==> src/rtl/bus_pkg.sv <==
// ---------------------------------------------------------------------------
// bus_pkg : shared types and memory-map constants for the CPU bus responder
// Revision: 1.0
// ---------------------------------------------------------------------------
`default_nettype none

package bus_pkg;

  typedef enum logic [2:0] {
    IDLE   = 3'd0,
    WSTALL = 3'd1,
    WREQ   = 3'd2,
    RPEND  = 3'd3,
    RSTALL = 3'd4,
    RREQ   = 3'd5
  } state_t;

  // Value returned to the CPU when a read is abandoned on timeout.
  localparam logic [7:0]  MEM_IDLE_DATA    = 8'hFF;
  // Hardware register / ROM area, served with extra wait states.
  localparam logic [15:0] SLOW_REGION_BASE = 16'hD000;

endpackage

`default_nettype wire

==> src/rtl/write_post_buffer.sv <==
// ---------------------------------------------------------------------------
// write_post_buffer : one-entry posted-write store with sticky overrun flag
// Revision: 1.0
// ---------------------------------------------------------------------------
`default_nettype none

module write_post_buffer (
  input  logic        clock,
  input  logic        reset,
  input  logic        load,
  input  logic [15:0] load_addr,
  input  logic [7:0]  load_data,
  input  logic        clear,
  output logic        valid,
  output logic [15:0] addr,
  output logic [7:0]  data,
  output logic        overrun
);

  always_ff @(posedge clock) begin
    if (reset) begin
      valid   <= 1'b0;
      addr    <= 16'h0000;
      data    <= 8'h00;
      overrun <= 1'b0;
    end else begin
      if (clear) begin
        valid <= 1'b0;
      end
      // A full buffer (judged before this clock's clear) drops the new write.
      if (load) begin
        if (valid) begin
          overrun <= 1'b1;
        end else begin
          valid <= 1'b1;
          addr  <= load_addr;
          data  <= load_data;
        end
      end
    end
  end

endmodule

`default_nettype wire

==> src/rtl/cpu_bus_responder.sv <==
// ---------------------------------------------------------------------------
// cpu_bus_responder : 6502C bus cycle responder in front of a single-port memory
// Revision: 1.0
// ---------------------------------------------------------------------------
`default_nettype none

module cpu_bus_responder
  import bus_pkg::*;
#(
  parameter int unsigned WAIT_STATES = 2,
  parameter logic [15:0] SLOW_BASE   = SLOW_REGION_BASE,
  parameter int unsigned TIMEOUT     = 15
) (
  input  logic        clock,
  input  logic        reset,
  input  logic        cycleStart,
  input  logic [15:0] addr,
  input  logic        RW,
  input  logic [7:0]  dataFromCPU,
  output logic [7:0]  dataToCPU,
  output logic        dataValid,
  output logic        RDY,
  output logic        mem_req,
  output logic        mem_we,
  output logic [15:0] mem_addr,
  output logic [7:0]  mem_wdata,
  input  logic        mem_ack,
  input  logic [7:0]  mem_rdata,
  output logic        busError,
  output logic        overrun
);

  localparam int WW = (WAIT_STATES > 1) ? $clog2(WAIT_STATES) : 1;
  localparam int TW = (TIMEOUT > 1) ? $clog2(TIMEOUT) : 1;
  localparam logic [WW-1:0] WAIT_LAST    = WW'(WAIT_STATES - 1);
  localparam logic [TW-1:0] TIMEOUT_LAST = TW'(TIMEOUT - 1);

  state_t        state, next;
  logic [WW-1:0] wait_cnt;
  logic [TW-1:0] tmo_cnt;
  logic [15:0]   rd_addr;
  logic [15:0]   rd_addr_now;
  logic          rd_start, wr_start, rd_waiting;
  logic          wait_done, timeout, retire;
  logic          wb_valid, wb_clear;
  logic [15:0]   wb_addr;
  logic [7:0]    wb_data;

  function automatic state_t wr_path(input logic [15:0] a);
    return (WAIT_STATES != 0 && a >= SLOW_BASE) ? WSTALL : WREQ;
  endfunction

  function automatic state_t rd_path(input logic [15:0] a);
    return (WAIT_STATES != 0 && a >= SLOW_BASE) ? RSTALL : RREQ;
  endfunction

  // RDY low means a read is outstanding; new cycles are ignored meanwhile.
  assign rd_start    = cycleStart && RW && RDY;
  assign wr_start    = cycleStart && !RW && RDY;
  assign rd_waiting  = !RDY || rd_start;
  assign rd_addr_now = RDY ? addr : rd_addr;

  assign mem_req   = (state == WREQ) || (state == RREQ);
  assign mem_we    = (state == WREQ);
  assign wait_done = (wait_cnt == WAIT_LAST);
  assign timeout   = mem_req && !mem_ack && (tmo_cnt == TIMEOUT_LAST);
  assign retire    = mem_req && (mem_ack || timeout);

  write_post_buffer u_wbuf (
    .clock     (clock),
    .reset     (reset),
    .load      (wr_start),
    .load_addr (addr),
    .load_data (dataFromCPU),
    .clear     (wb_clear),
    .valid     (wb_valid),
    .addr      (wb_addr),
    .data      (wb_data),
    .overrun   (overrun)
  );

  always_comb begin
    next     = state;
    wb_clear = 1'b0;
    case (state)
      IDLE: begin
        if (wb_valid) begin
          next = rd_start ? RPEND : wr_path(wb_addr);
        end else if (rd_start) begin
          next = rd_path(addr);
        end
      end
      RPEND:  next = wb_valid ? wr_path(wb_addr) : rd_path(rd_addr);
      WSTALL: if (wait_done) next = WREQ;
      RSTALL: if (wait_done) next = RREQ;
      WREQ: begin
        if (retire) begin
          wb_clear = 1'b1;
          next     = rd_waiting ? rd_path(rd_addr_now) : IDLE;
        end
      end
      RREQ:    if (retire) next = IDLE;
      default: next = IDLE;
    endcase
  end

  always_ff @(posedge clock) begin
    if (reset) begin
      state     <= IDLE;
      RDY       <= 1'b1;
      dataValid <= 1'b0;
      dataToCPU <= 8'h00;
      mem_addr  <= 16'h0000;
      mem_wdata <= 8'h00;
      busError  <= 1'b0;
      rd_addr   <= 16'h0000;
      wait_cnt  <= '0;
      tmo_cnt   <= '0;
    end else begin
      state     <= next;
      dataValid <= 1'b0;

      if (rd_start) begin
        rd_addr <= addr;
        RDY     <= 1'b0;
      end

      if (state == RREQ && retire) begin
        dataToCPU <= mem_ack ? mem_rdata : MEM_IDLE_DATA;
        dataValid <= 1'b1;
        RDY       <= 1'b1;
      end

      if (timeout) begin
        busError <= 1'b1;
      end

      // Request address/data are only reloaded on entry to or stay in a REQ state.
      if (next == WREQ) begin
        mem_addr  <= wb_addr;
        mem_wdata <= wb_data;
      end else if (next == RREQ) begin
        mem_addr  <= rd_addr_now;
      end

      if ((state == WSTALL || state == RSTALL) && !wait_done) begin
        wait_cnt <= wait_cnt + WW'(1);
      end else begin
        wait_cnt <= '0;
      end

      if (mem_req && !mem_ack && !timeout) begin
        tmo_cnt <= tmo_cnt + TW'(1);
      end else begin
        tmo_cnt <= '0;
      end
    end
  end

endmodule

`default_nettype wire

==> config.mk <==
export PLATFORM = asap7
export DESIGN_NAME = cpu_bus_responder
export DESIGN_NICKNAME = d
export VERILOG_FILES = /design/src/rtl/bus_pkg.sv /design/src/rtl/write_post_buffer.sv /design/src/rtl/cpu_bus_responder.sv
export SDC_FILE = /design/constraint.sdc
export NUM_CORES = 1
export LEC_CHECK = 0
export BUFFER_PORTS_ARGS = -buffer_cell BUFx4_ASAP7_75t_R
export CAP_MARGIN = 20
export CORE_AREA = 2 2 11.3 13.3
export CORNER = TC
export CTS_CLUSTER_SIZE = 14
export DETAILED_ROUTE_END_ITERATION = 16
export DIE_AREA = 0 0 13.3 15.3
export GPL_TIMING_DRIVEN = 0
export PLACE_DENSITY = 0.89
export SLEW_MARGIN = 20
export SYNTH_ARGS = -nofsm -noshare
export SYNTH_HDL_FRONTEND = slang
export SYNTH_SLANG_ARGS = --single-unit
==> constraint.sdc <==
# times in ps, capacitances in fF
create_clock -name clock -period 500 [get_ports clock]
set_input_delay 50 -clock clock [delete_from_list [all_inputs] [get_ports clock]]
set_output_delay 50 -clock clock [all_outputs]
set_load 2 [all_outputs]
Word level (Yosys, flattened, before mapping)
Index checks and enable logic that the tools add are counted.
{ "word_totals": {"reg_bits": 85, "wordCells": 81} }
{ "op_classes": {"eq_ne": 8, "mux": 24, "bitwise_logic": 3, "add_sub_neg": 2, "order_cmp": 4, "n_reduce_logical": 26} }
{ "ops": {"columns": ["operator", "n"], "rows": [
  [">= comparator 16 bit, second input constant", 4],
  ["two-way mux 16 bit", 3],
  ["two-way mux 3 bit", 9],
  ["one-hot mux 3 bit (6 select lines)", 1],
  ["logical AND 1 bit", 10],
  ["equality test 3 x 2 -> 1 bit, second input constant", 3],
  ["equality test 3 bit, second input constant", 3],
  ["two-way mux 1 bit", 9],
  ["two-way mux 8 bit", 1],
  ["OR reduction 2 bit", 3],
  ["logical NOT 1 bit", 5],
  ["adder 4 x 1 -> 4 bit, second input constant", 1],
  ["equality test 4 bit, second input constant", 1],
  ["logical OR 1 bit", 4],
  ["AND reduction 2 bit", 2],
  ["equality test 3 x 1 -> 1 bit, second input constant", 1],
  ["logical NOT 3 bit", 1],
  ["inverter 1 bit", 3],
  ["two-way mux 2 bit", 1],
  ["nonzero test 2 bit", 1],
  ["adder 1 bit, second input constant", 1]
]} }

Depth between registers and ports, before layout
Gate-level depths: netlist of run 1.
{ "depth": {"word_depth": 11, "depth_mapped": 10, "depth_no_buf": 8} }

By module
Synthesis of run 1 repeated with hierarchy kept, for this count alone.
{ "hier_totals": {"cells_unflattened": 525, "hier_area_um2": 66.878} }
{ "modules_own_cells": {"columns": ["mod", "area_per_inst_um2", "seq_area_each_um2", "cells_per_inst", "n_inst"], "rows": [
  ["cpu_bus_responder", 51.657, 17.204, 411, 1],
  ["write_post_buffer", 15.222, 7.582, 114, 1]
]} }

Least setup slack after synthesis of run 1
Ideal clock, no wire load.
{ "synth_timing": {"kind": "register -> register", "start": "reg state[2]", "end": "reg mem_addr[10]", "setup_time_ps": 21.5, "required_time_ps": 478.5, "slack_ps": 167.9, "arrival_time_ps": 310.6, "path_stages_with_launch": 10, "cell_sequence": "DFFHQNx1 > INVx1 > OR3x2 > INVx3 > AND3x1 > AO221x1 > NOR2x1 > BUFx3 > AO21x1 > AOI21x1"} }
{ "synth_between": {"elab_chain_len": 10, "word_cells_on_any_way": 22} }
{ "synth_rtl": {"columns": ["item", "line_no", "text"], "rows": [
  ["start: declaration", "cpu_bus_responder.sv:38", "state_t state, next;"],
  ["start signal: assignment", "cpu_bus_responder.sv:120", "state <= next;"],
  ["equality test 3 x 2 -> 1 bit *", null, null],
  ["net mem_we", "cpu_bus_responder.sv:24", "output logic mem_we,"],
  ["logical OR 1 bit", "cpu_bus_responder.sv:63", "assign mem_req = (state == WREQ) || (state == RREQ);"],
  ["logical AND 1 bit (2 in a row)", "cpu_bus_responder.sv:66", "assign timeout = mem_req && !mem_ack && (tmo_cnt == TIMEOUT_LAST);"],
  ["logical OR 1 bit", "cpu_bus_responder.sv:67", "assign retire = mem_req && (mem_ack || timeout);"],
  ["logical AND 1 bit", "cpu_bus_responder.sv:67", null],
  ["two-way mux 3 bit (on tied branches)", "cpu_bus_responder.sv:102, cpu_bus_responder.sv:97", null],
  ["one-hot mux 3 bit (6 select lines) *", "cpu_bus_responder.sv:85", "case (state)"],
  ["equality test 3 x 2 -> 1 bit / equality test 3 bit (equally long branches)", "cpu_bus_responder.sv:139, cpu_bus_responder.sv:142", null],
  ["two-way mux 16 bit / nonzero test 2 bit (equally long branches)", null, null],
  ["end signal: assignment", "cpu_bus_responder.sv:140", "mem_addr <= wb_addr;"],
  ["end signal: assignment", "cpu_bus_responder.sv:143", "mem_addr <= rd_addr_now;"],
  ["end: declaration", "cpu_bus_responder.sv:25", "output logic [15:0] mem_addr,"]
]} }
Mark *: on every way through the listed nets, which the timed path passes. The rest lies on a longest branch.
A chain may end at the register's enable or synchronous reset.

Worst setup path in the final report of run 1
{ "layout_timing": {"start": "reg u_wbuf.addr[13]", "end": "reg mem_addr[3]"} }
{ "layout_between": {"elab_chain_len": 7, "word_cells_on_any_way": 10} }
{ "layout_rtl": {"columns": ["item", "line_no", "text"], "rows": [
  ["start: declaration", "write_post_buffer.sv:15", "output logic [15:0] addr,"],
  ["start signal: assignment", "write_post_buffer.sv:36", "addr <= load_addr;"],
  [">= comparator 16 bit *", "cpu_bus_responder.sv:50", "return (WAIT_STATES != 0 && a >= SLOW_BASE) ? WSTALL : WREQ;"],
  ["two-way mux 2 bit *", "cpu_bus_responder.sv:50", null],
  ["two-way mux 3 bit", "cpu_bus_responder.sv:88", "next = rd_start ? RPEND : wr_path(wb_addr);"],
  ["two-way mux 3 bit", "cpu_bus_responder.sv:87", "if (wb_valid) begin"],
  ["one-hot mux 3 bit (6 select lines) *", "cpu_bus_responder.sv:85", null],
  ["equality test 3 x 2 -> 1 bit / equality test 3 bit (equally long branches)", "cpu_bus_responder.sv:139, cpu_bus_responder.sv:142", null],
  ["two-way mux 16 bit / nonzero test 2 bit (equally long branches)", null, null]
]} }
Every way passes the cells marked *; elsewhere a longest branch is shown, timed or not.

==> impl_metrics.toml, run 1 <==
[hold_path]
hold_depth = 2
whs_endpoint = "u_wbuf.data[3]"
hold_path_startpoint = "dataFromCPU[3]"
min_path_type = "primary input to flop"

[floorplan]
coreArea_um2 = 102
die_area_um2 = 203
die_y_um = 15.3
initial_core_util = 0.592
die_width_um = 13.3
io_pins = 75
rows = 41

[global_route]
grt_pass1_wl_um = 2050
grt_overflow = 0
grt_pass1_vias = 4211
grt_max_degree = 13
grt_usage = 0.0777

[power_and_ir_drop]
p_per_area_nw_per_um2 = 8220
leakage_nw = 68.6
peakVddDrop_mv = 3.44

[layout]
synthToLayoutAreaGrowth_pct = 18.5
drive_gt1_frac = 0.440
nFillCells = 527
final_common_cell = "DFFHQNx1"
multi_input_area_um2 = 30.2
n_antenna_cell = 0
num-nets-final = 595
regArea_um2 = 24.8
mostFrequentLayoutCells = "DFFHQNx1, BUFx4, NAND2x1, INVx1, OA211x2"

[critical_path]
r2r_slack_ps = 139
start_kind = "flop"
required_ps = 551
r2r_start = "u_wbuf.addr[13]"
r2r_cells = 8
crit_path_end_kind = "flop"
worstSetupPathType = "flop to flop"
path_max_fanout = 10
reg2reg_to = "mem_addr[3]"
worstPathArrival_ps = 412

[detailed_routing]
drt_iter0_drc = 84
ant_nets = 0
dr_wl_m4_um = 163
routed_wl_um = 1290
route.detailed.drc = 0
vias = 4435
wl_m3_um = 633
wl_per_cell_um = 2.00
firstDrtPassIters = 4
via_per_inst = 6.90
wl_m2_um = 439

[clocking]
clock_path_buffers = 2
ctsHoldBuffers = 0
cts_tree = "built"
numCtsBuffers = 9
cts_root_buf = "BUFx4"
cts.sinks = 85
ctsHtreeMaxLevel = 3
post-cts-setup-buffers = 0
clkLatencyLatePin_ps = 64
cts_resized = 0
clk_pin_slew_worst_paths_ps = 24

[logic_synthesis]
synth_nets = 511
synthArstFlopShare = 0
ys_types = 30
ys_ff_latch = 85
syn-cell-area_um2 = 60.5
synth-main-ff-cell = "DFFHQNx1"
yosysSeqAreaShare = 0.410
synth_area_per_cell_um2 = 0.128
synth_cells = 474
synth_warnings = 1

[placed_design]
io_buffer_count = 73
hpwl_um = 974
dp_slack_ps = 144
gp_congestion = 0.583

[timing]
fmax_ghz = 2.77
slew_headroom = 0.703
fin_setup_tns_ps = 0
finalSetupViolations = 0
finClkSkew_ps = 3.60
period_needed_ps = 361
hold_viol_final = 0
fin_ws_ps = 139
rsz0062_at_grt = "false"
fin_crit_sh = 0.722
maxSlewViolCount = 0
tightestPinTransition_ps = 95.2

[status]
status = "complete, no violations"

[flow_run]
timing.max_cap.violations = 0
-- per-stage QoR --
| stage | power, mW | cell area (um^2) | cells | hold slack (ps) | util |
|---|---|---|---|---|---|
| final | 0.589 | 71.7 | 643 | 22.9 | 0.701 |
| after global routing | 0.607 | 71.7 | 643 | 19.0 | 0.701 |
| after CTS | 0.590 | 71.7 | 643 | 21.8 | 0.701 |
| after detailed placement | 0.489 | 70.3 | 629 | 51.6 | 0.688 |
| after global placement | 0.486 | 70.3 | 629 | 51.2 | 0.688 |
| after floorplan | 0.432 | 60.5 | 474 | 50.2 | - |
-- synthesized netlist by cell type, types with 3 or more instances --
cell      instances  area share
OA21x2           21       0.035
DFFHQNx1         85        0.41
AOI21x1          18       0.035
BUFx3             4      0.0058
OR3x2             3      0.0051
OA211x2          53        0.10
BUFx2            25       0.030
NOR2x1            5      0.0072
OR2x2            17       0.025
NAND2x1          81        0.12
INVx1            62       0.045
OR3x1             4      0.0058
OR4x1             6       0.010
OAI21x1          12       0.023
AND2x2           10       0.014
OA22x2           16       0.039
AO21x1           29       0.042
AND4x1            3      0.0051
AND3x1            4      0.0058
-- area by class of cell --
class                           instances  share of cell area
Clock buffer                           13              0.0175
Multi-Input combinational cell        292               0.421
Timing Repair Buffer                   73               0.104
Sequential cell                        85               0.346
Inverter                               65              0.0405
Buffer                                 32              0.0360
Clock inverter                          1             0.00142
Tap cell                               82              0.0334
-- routing by layer --
layer  up-vias  GRT usage  share of wire
M4          49     0.0422           0.13
M1        1759          -              -
M6           2          0              0
M2        2332      0.150           0.34
M3         291      0.161           0.49
M5           2     0.0254          0.034
M7           -    0.00199         0.0023
-- logic make-up (layout without fill, tap and decap cells) --
group	count (synthesis)	in the layout	synth area share
AO/OA/AOI/OAI	154	154	0.292
XOR/XNOR	2	2	0.00530
buffers and inverters	97	184	0.0906
flip-flops	85	85	0.410
AND/OR/NAND/NOR	136	136	0.202
-- sequential cells by signal, indices dropped and copies added (netlist names), 3 cells and up --
signal	flops
u_wbuf.addr	16
tmo_cnt	4
rd_addr	16
mem_wdata	8
state	3
mem_addr	16
u_wbuf.data	8
dataToCPU	8
-- power by group --
part           total (mW)  internal, mW  leakage (nW)  switching (mW)
combinational       0.220         0.108          48.1           0.112
clock               0.109        0.0432          1.54          0.0655
sequential          0.260         0.241          18.9          0.0191
total               0.589         0.392          68.6           0.197
-- worst max-delay path, cell delays in order, from the launching register on --
cell and delay (ps):
DFFHQNx1 68, AOI211x1 43, OR5x1 54, OA211x2 41, OA21x2 20, OR3x2 45
BUFx3 32, OA22x2 31, AOI21x1 11
-- worst max-delay path by stage --
stage / cells past startpoint / slack (ps) / start / endpoint
final: 8 / 139 / u_wbuf.addr[13] / mem_addr[3]
after global routing: 9 / 128 / state[2] / mem_addr[9]
after CTS: 8 / 144 / u_wbuf.addr[13] / mem_addr[3]
after detailed placement: 9 / 144 / state[2] / mem_addr[8]
after global placement: 9 / 148 / state[2] / mem_addr[8]
after floorplan: 9 / 168 / state[2] / mem_addr[10]
No activity file was read; power rests on OpenSTA's default activity.
==> run 2: changes to the inputs <==
CORE_AREA = 2 2 11.6 13.6   (was 2 2 11.3 13.3)
DIE_AREA = 0 0 13.6 15.6   (was 0 0 13.3 15.3)
PLACE_DENSITY = 0.85   (was 0.89)
clock period = 360 ps   (was 500 ps; I/O delays follow)
==> impl_metrics.toml, run 2 (synthesis results as in run 1) <==
[status]
status = "complete, no violations"

[floorplan]
initial_core_util = 0.561
die_area_um2 = 212
die_width_um = 13.6
die_y_um = 15.6
io_pins = 75
rows = 42
coreArea_um2 = 108

[critical_path]
max_stage_delay_ps = 65
start_kind = "flop"
worstSetupPathType = "flop to flop"
crit_path_end = "mem_addr[10]"
crit_path_end_kind = "flop"
critPathLaunch = "rd_addr[13]"
cp_slowest_cell = "DFFHQNx1"
r2r_cells = 8
worst-path-stages = 8
path_max_fanout = 10
path_buf_inv = 1
reg2reg_to = "mem_addr[10]"
crit_family = "compound AO/OA/AOI/OAI gates"
r2r_slack_ps = 7
required_ps = 412
worstPathCellList = "AND2x2 -> OR4x1 -> OA211x2 -> AO221x1 -> OR3x2 -> BUFx3 -> OA22x2 -> AOI21x1"
r2r_start = "rd_addr[13]"
worstPathArrival_ps = 404

[timing]
maxSlewViolCount = 0
hold_viol_final = 0
finalSetupViolations = 0
period_needed_ps = 353
fin_crit_sh = 0.980
fmax_ghz = 2.83
tightestPinTransition_ps = 96.5
fin_setup_tns_ps = 0
finClkSkew_ps = 4.02
slew_headroom = 0.698

[layout]
regArea_um2 = 24.8
top_regs = "mem_addr (16), rd_addr (16), u_wbuf.addr (16)"
final_common_cell = "DFFHQNx1"
fin_cells = 652
num-nets-final = 600
drive_gt1_frac = 0.449
synthToLayoutAreaGrowth_pct = 21.5
multi_input_area_um2 = 30.3
mostFrequentLayoutCells = "DFFHQNx1, BUFx4, NAND2x1, INVx1, OA211x2"
nFillCells = 585
n_antenna_cell = 0

[clocking]
numCtsBuffers = 9
ctsHoldBuffers = 0
ctsHtreeMaxLevel = 3
clock_path_buffers = 2
cts_tree = "built"
clk_pin_slew_worst_paths_ps = 27
clkLatencyLatePin_ps = 66
cts.sinks = 85
cts_root_buf = "BUFx4"

[placed_design]
io_buffer_count = 73
gp_congestion = 0.565
numPlacedInstances = 631
hpwl_um = 984

[global_route]
grtUsagem2 = 0.147
grt_pass1_vias = 4375
grt_pass1_wl_um = 2090
grt_overflow = 0
grt_use_m3 = 0.162
grt_usage = 0.0762
use_m4 = 0.0266
grt_max_degree = 16
grt_busiest_layer = "M3"

[detailed_routing]
dr_wl_m4_um = 135
vias = 4522
ant_nets = 0
firstDrtPassIters = 3
wl_m2_um = 436
via_per_inst = 6.94
route.detailed.drc = 0
drt_iter0_drc = 96
wl_per_cell_um = 2.02
routed_wl_um = 1320
wl_m3_um = 680

[power_and_ir_drop]
leakage_nw = 71.6
combPwrFrac = 0.343
power_switching_uw = 292
pwr-share-seq = 0.394
pwr-share-clk = 0.263
p_per_area_nw_per_um2 = 12400
switching_share = 0.319
peakVddDrop_mv = 4.77
intPower_uw = 621

[flow_run]
timing.max_cap.violations = 0

[hold_path]
min_path_type = "primary input to flop"
==> run 2: repair_timing <==
item	4_1_cts	5_1_grt
setup endpoints to repair	9	12
gates resized for setup	0	2
pin swaps	0	2
setup buffers	1	4
endpoints found under the hold margin	0	0
==> run 2: worst min-delay path by stage <==
| stage | startpoint | to | depth (start not counted) |
|---|---|---|---|
| final | dataFromCPU[4] | u_wbuf.data[4] | 2 |
| after global routing | dataFromCPU[0] | u_wbuf.data[0] | 2 |
| after CTS | dataFromCPU[3] | u_wbuf.data[3] | 2 |
| after detailed placement | dataToCPU[6] | dataToCPU[6] | 1 |
| after global placement | dataToCPU[7] | dataToCPU[7] | 1 |
| after floorplan | dataToCPU[0] | dataToCPU[0] | 1 |
==> run 2: power groups by stage <==
stage               logic [mW]  clock network (mW)  registers, mW
floorplan                0.230                   0          0.370
global placement         0.303                   0          0.373
detailed placement       0.307                   0          0.374
CTS                      0.310               0.240          0.360
global route             0.328               0.249          0.362
finish                   0.313               0.240          0.360
==> run 2: worst reg2reg max path, stage delays in order (launching register included) <==
cell      delay, ps
DFFHQNx1         65
AND2x2           30
OR4x1            38
OA211x2          37
AO221x1          42
OR3x2            49
BUFx3            32
OA22x2           35
AOI21x1          11
==> run 2: layer usage <==
metal  vias up  part of all wire
M1        1771                 -
M2        2406              0.33
M3         275              0.52
M4          68              0.10
M5           2             0.051
M6           0                 0
M7           -                 0
==> run 2: area by class of cell <==
type | instances | area share
well taps | 84 | 0.0333
clock buffers | 12 | 0.0304
flip-flops and latches | 85 | 0.337
clock inverters | 4 | 0.00476
multi-input cells | 292 | 0.412
plain buffers | 32 | 0.0355
repair buffers | 78 | 0.107
inverters | 65 | 0.0395
==> run 2: per-stage QoR <==
stage | hold WS [ps] | setup WS (ps) | utilization | power, mW | area (um^2)
finish | 5.95 | 7.13 | 0.682 | 0.913 | 73.5
global route | 1.43 | -2.15 | 0.682 | 0.939 | 73.5
CTS | 4.79 | 5.03 | 0.678 | 0.910 | 73.0
detailed placement | 51.7 | 0.704 | 0.653 | 0.681 | 70.4
global placement | 51.3 | 7.57 | 0.653 | 0.676 | 70.4
floorplan | 50.2 | 27.9 | - | 0.601 | 60.5
==> run 3: changes to the inputs <==
PLACE_DENSITY = 0.8   (was 0.85)
==> impl_metrics.toml, run 3 (synthesis results as in run 1) <==
[placed_design]
gp_congestion = 0.562
hpwl_um = 973
io_buffer_count = 73

[layout]
final_core_util = 0.677
mostFrequentLayoutCells = "DFFHQNx1, BUFx4, NAND2x1, INVx1, OA211x2"
n_antenna_cell = 0
top_regs = "mem_addr (16), rd_addr (16), u_wbuf.addr (16)"
num-nets-final = 598
drive_gt1_frac = 0.445
synthToLayoutAreaGrowth_pct = 20.6
final_common_cell = "DFFHQNx1"

[detailed_routing]
drt_iter0_drc = 114
route.detailed.drc = 0
routed_wl_um = 1310
wl_m3_um = 651
dr_wl_m4_um = 141
wl_per_cell_um = 2.02
via_per_inst = 6.79
ant_nets = 0
vias = 4412
wl_m2_um = 461
top_layer = "M5"
firstDrtPassIters = 3

[critical_path]
start_kind = "flop"
required_ps = 410
crit_path_end_kind = "flop"
worstPathArrival_ps = 404
path_max_fanout = 10
worstSetupPathType = "flop to flop"

[power_and_ir_drop]
p_per_area_nw_per_um2 = 12100
leakage_nw = 70.6
peakVddDrop_mv = 4.82

[timing]
fin_setup_tns_ps = 0
fmax_ghz = 2.82
maxSlewViolCount = 0
period_needed_ps = 354
fin_crit_sh = 0.983
slew_headroom = 0.696
finalSetupViolations = 0
finClkSkew_ps = 3.73
tightestPinTransition_ps = 97.1
hold_viol_final = 0
rsz0062_at_grt = "false"

[clocking]
ctsHoldBuffers = 0
clk_pin_slew_worst_paths_ps = 25
cts_tree = "built"
cts.sinks = 85
clkLatencyLatePin_ps = 64
numCtsBuffers = 9
ctsHtreeMaxLevel = 3
cts_root_buf = "BUFx4"
clock_path_buffers = 2
cts_resized = 0

[flow_run]
timing.max_cap.violations = 0

[global_route]
grt_max_degree = 14
grt_pass1_vias = 4280
grt_overflow = 0
grt_pass1_wl_um = 2090
grt_usage = 0.0760

[floorplan]
rows = 42
initial_core_util = 0.561
die_area_um2 = 212
coreArea_um2 = 108
die_width_um = 13.6
io_pins = 75
die_y_um = 15.6

[hold_path]
min_path_type = "primary input to flop"

[status]
status = "complete, no violations"
run 3: changes by cell type in the layout (fill, tap and decap cells not counted), sizes merged:
cell and change:
INV -4, BUF +2
run 3: final timing paths:
check | start | to | slack [ps] | depth (start not counted)
worst max register to register | state[1] | mem_addr[11] | 6 | 9
worst max-delay path | state[1] | mem_addr[11] | 6 | 9
worst min-delay path | dataFromCPU[1] | u_wbuf.data[1] | 8 | 2
worst min register to register | dataToCPU[6] | dataToCPU[6] | 51 | 1
run 3: repair_timing:
item                                   in CTS  in global routing
setup endpoints to repair                   1                 11
endpoints found under the hold margin       0                  0
setup buffers                               1                  2
pin swaps                                   0                  1
run 3: layout make-up:
type | count | area, um^2
clock buffer | 16 | 2.27
buffer | 32 | 2.58
multi-input combinational | 292 | 30.2
fill | 599 | 34.9
tap | 84 | 2.45
sequential | 85 | 24.8
inverter | 65 | 2.90
timing repair buffer | 76 | 7.71
run 3: report_power, final:
part           switching [mW]  internal (mW)  leakage, nW
clock                  0.0942          0.120         3.05
sequential             0.0248          0.335         18.9
combinational           0.159          0.152         48.7
run 3: stage by stage:
step	power [mW]	instances	hold slack, ps	area, um^2	setup slack (ps)
2_1_floorplan	0.601	474	50.2	60.5	27.9
3_3_place_gp	0.677	631	51.4	70.4	5.87
3_5_place_dp	0.681	631	51.8	70.4	1.49
4_1_cts	0.887	648	7.03	72.7	3.95
5_1_grt	0.912	650	3.49	72.9	1.03
6_report	0.885	650	8.41	72.9	5.98
run 3: critical path, stage by stage, from the launching register on:
cell and delay (ps):
DFFHQNx1 62, BUFx3 29, OR3x2 47, INVx3 14, AND3x1 29, AO221x1 37
NOR2x1 35, BUFx3 41, AO21x1 28, AOI21x1 13
run 3: metal layers:
metal / up-vias / track usage
M7: - / 0
M6: 0 / 0
M5: 0 / 0.0249
M4: 53 / 0.0298
M3: 280 / 0.155
M2: 2312 / 0.160
M1: 1767 / -
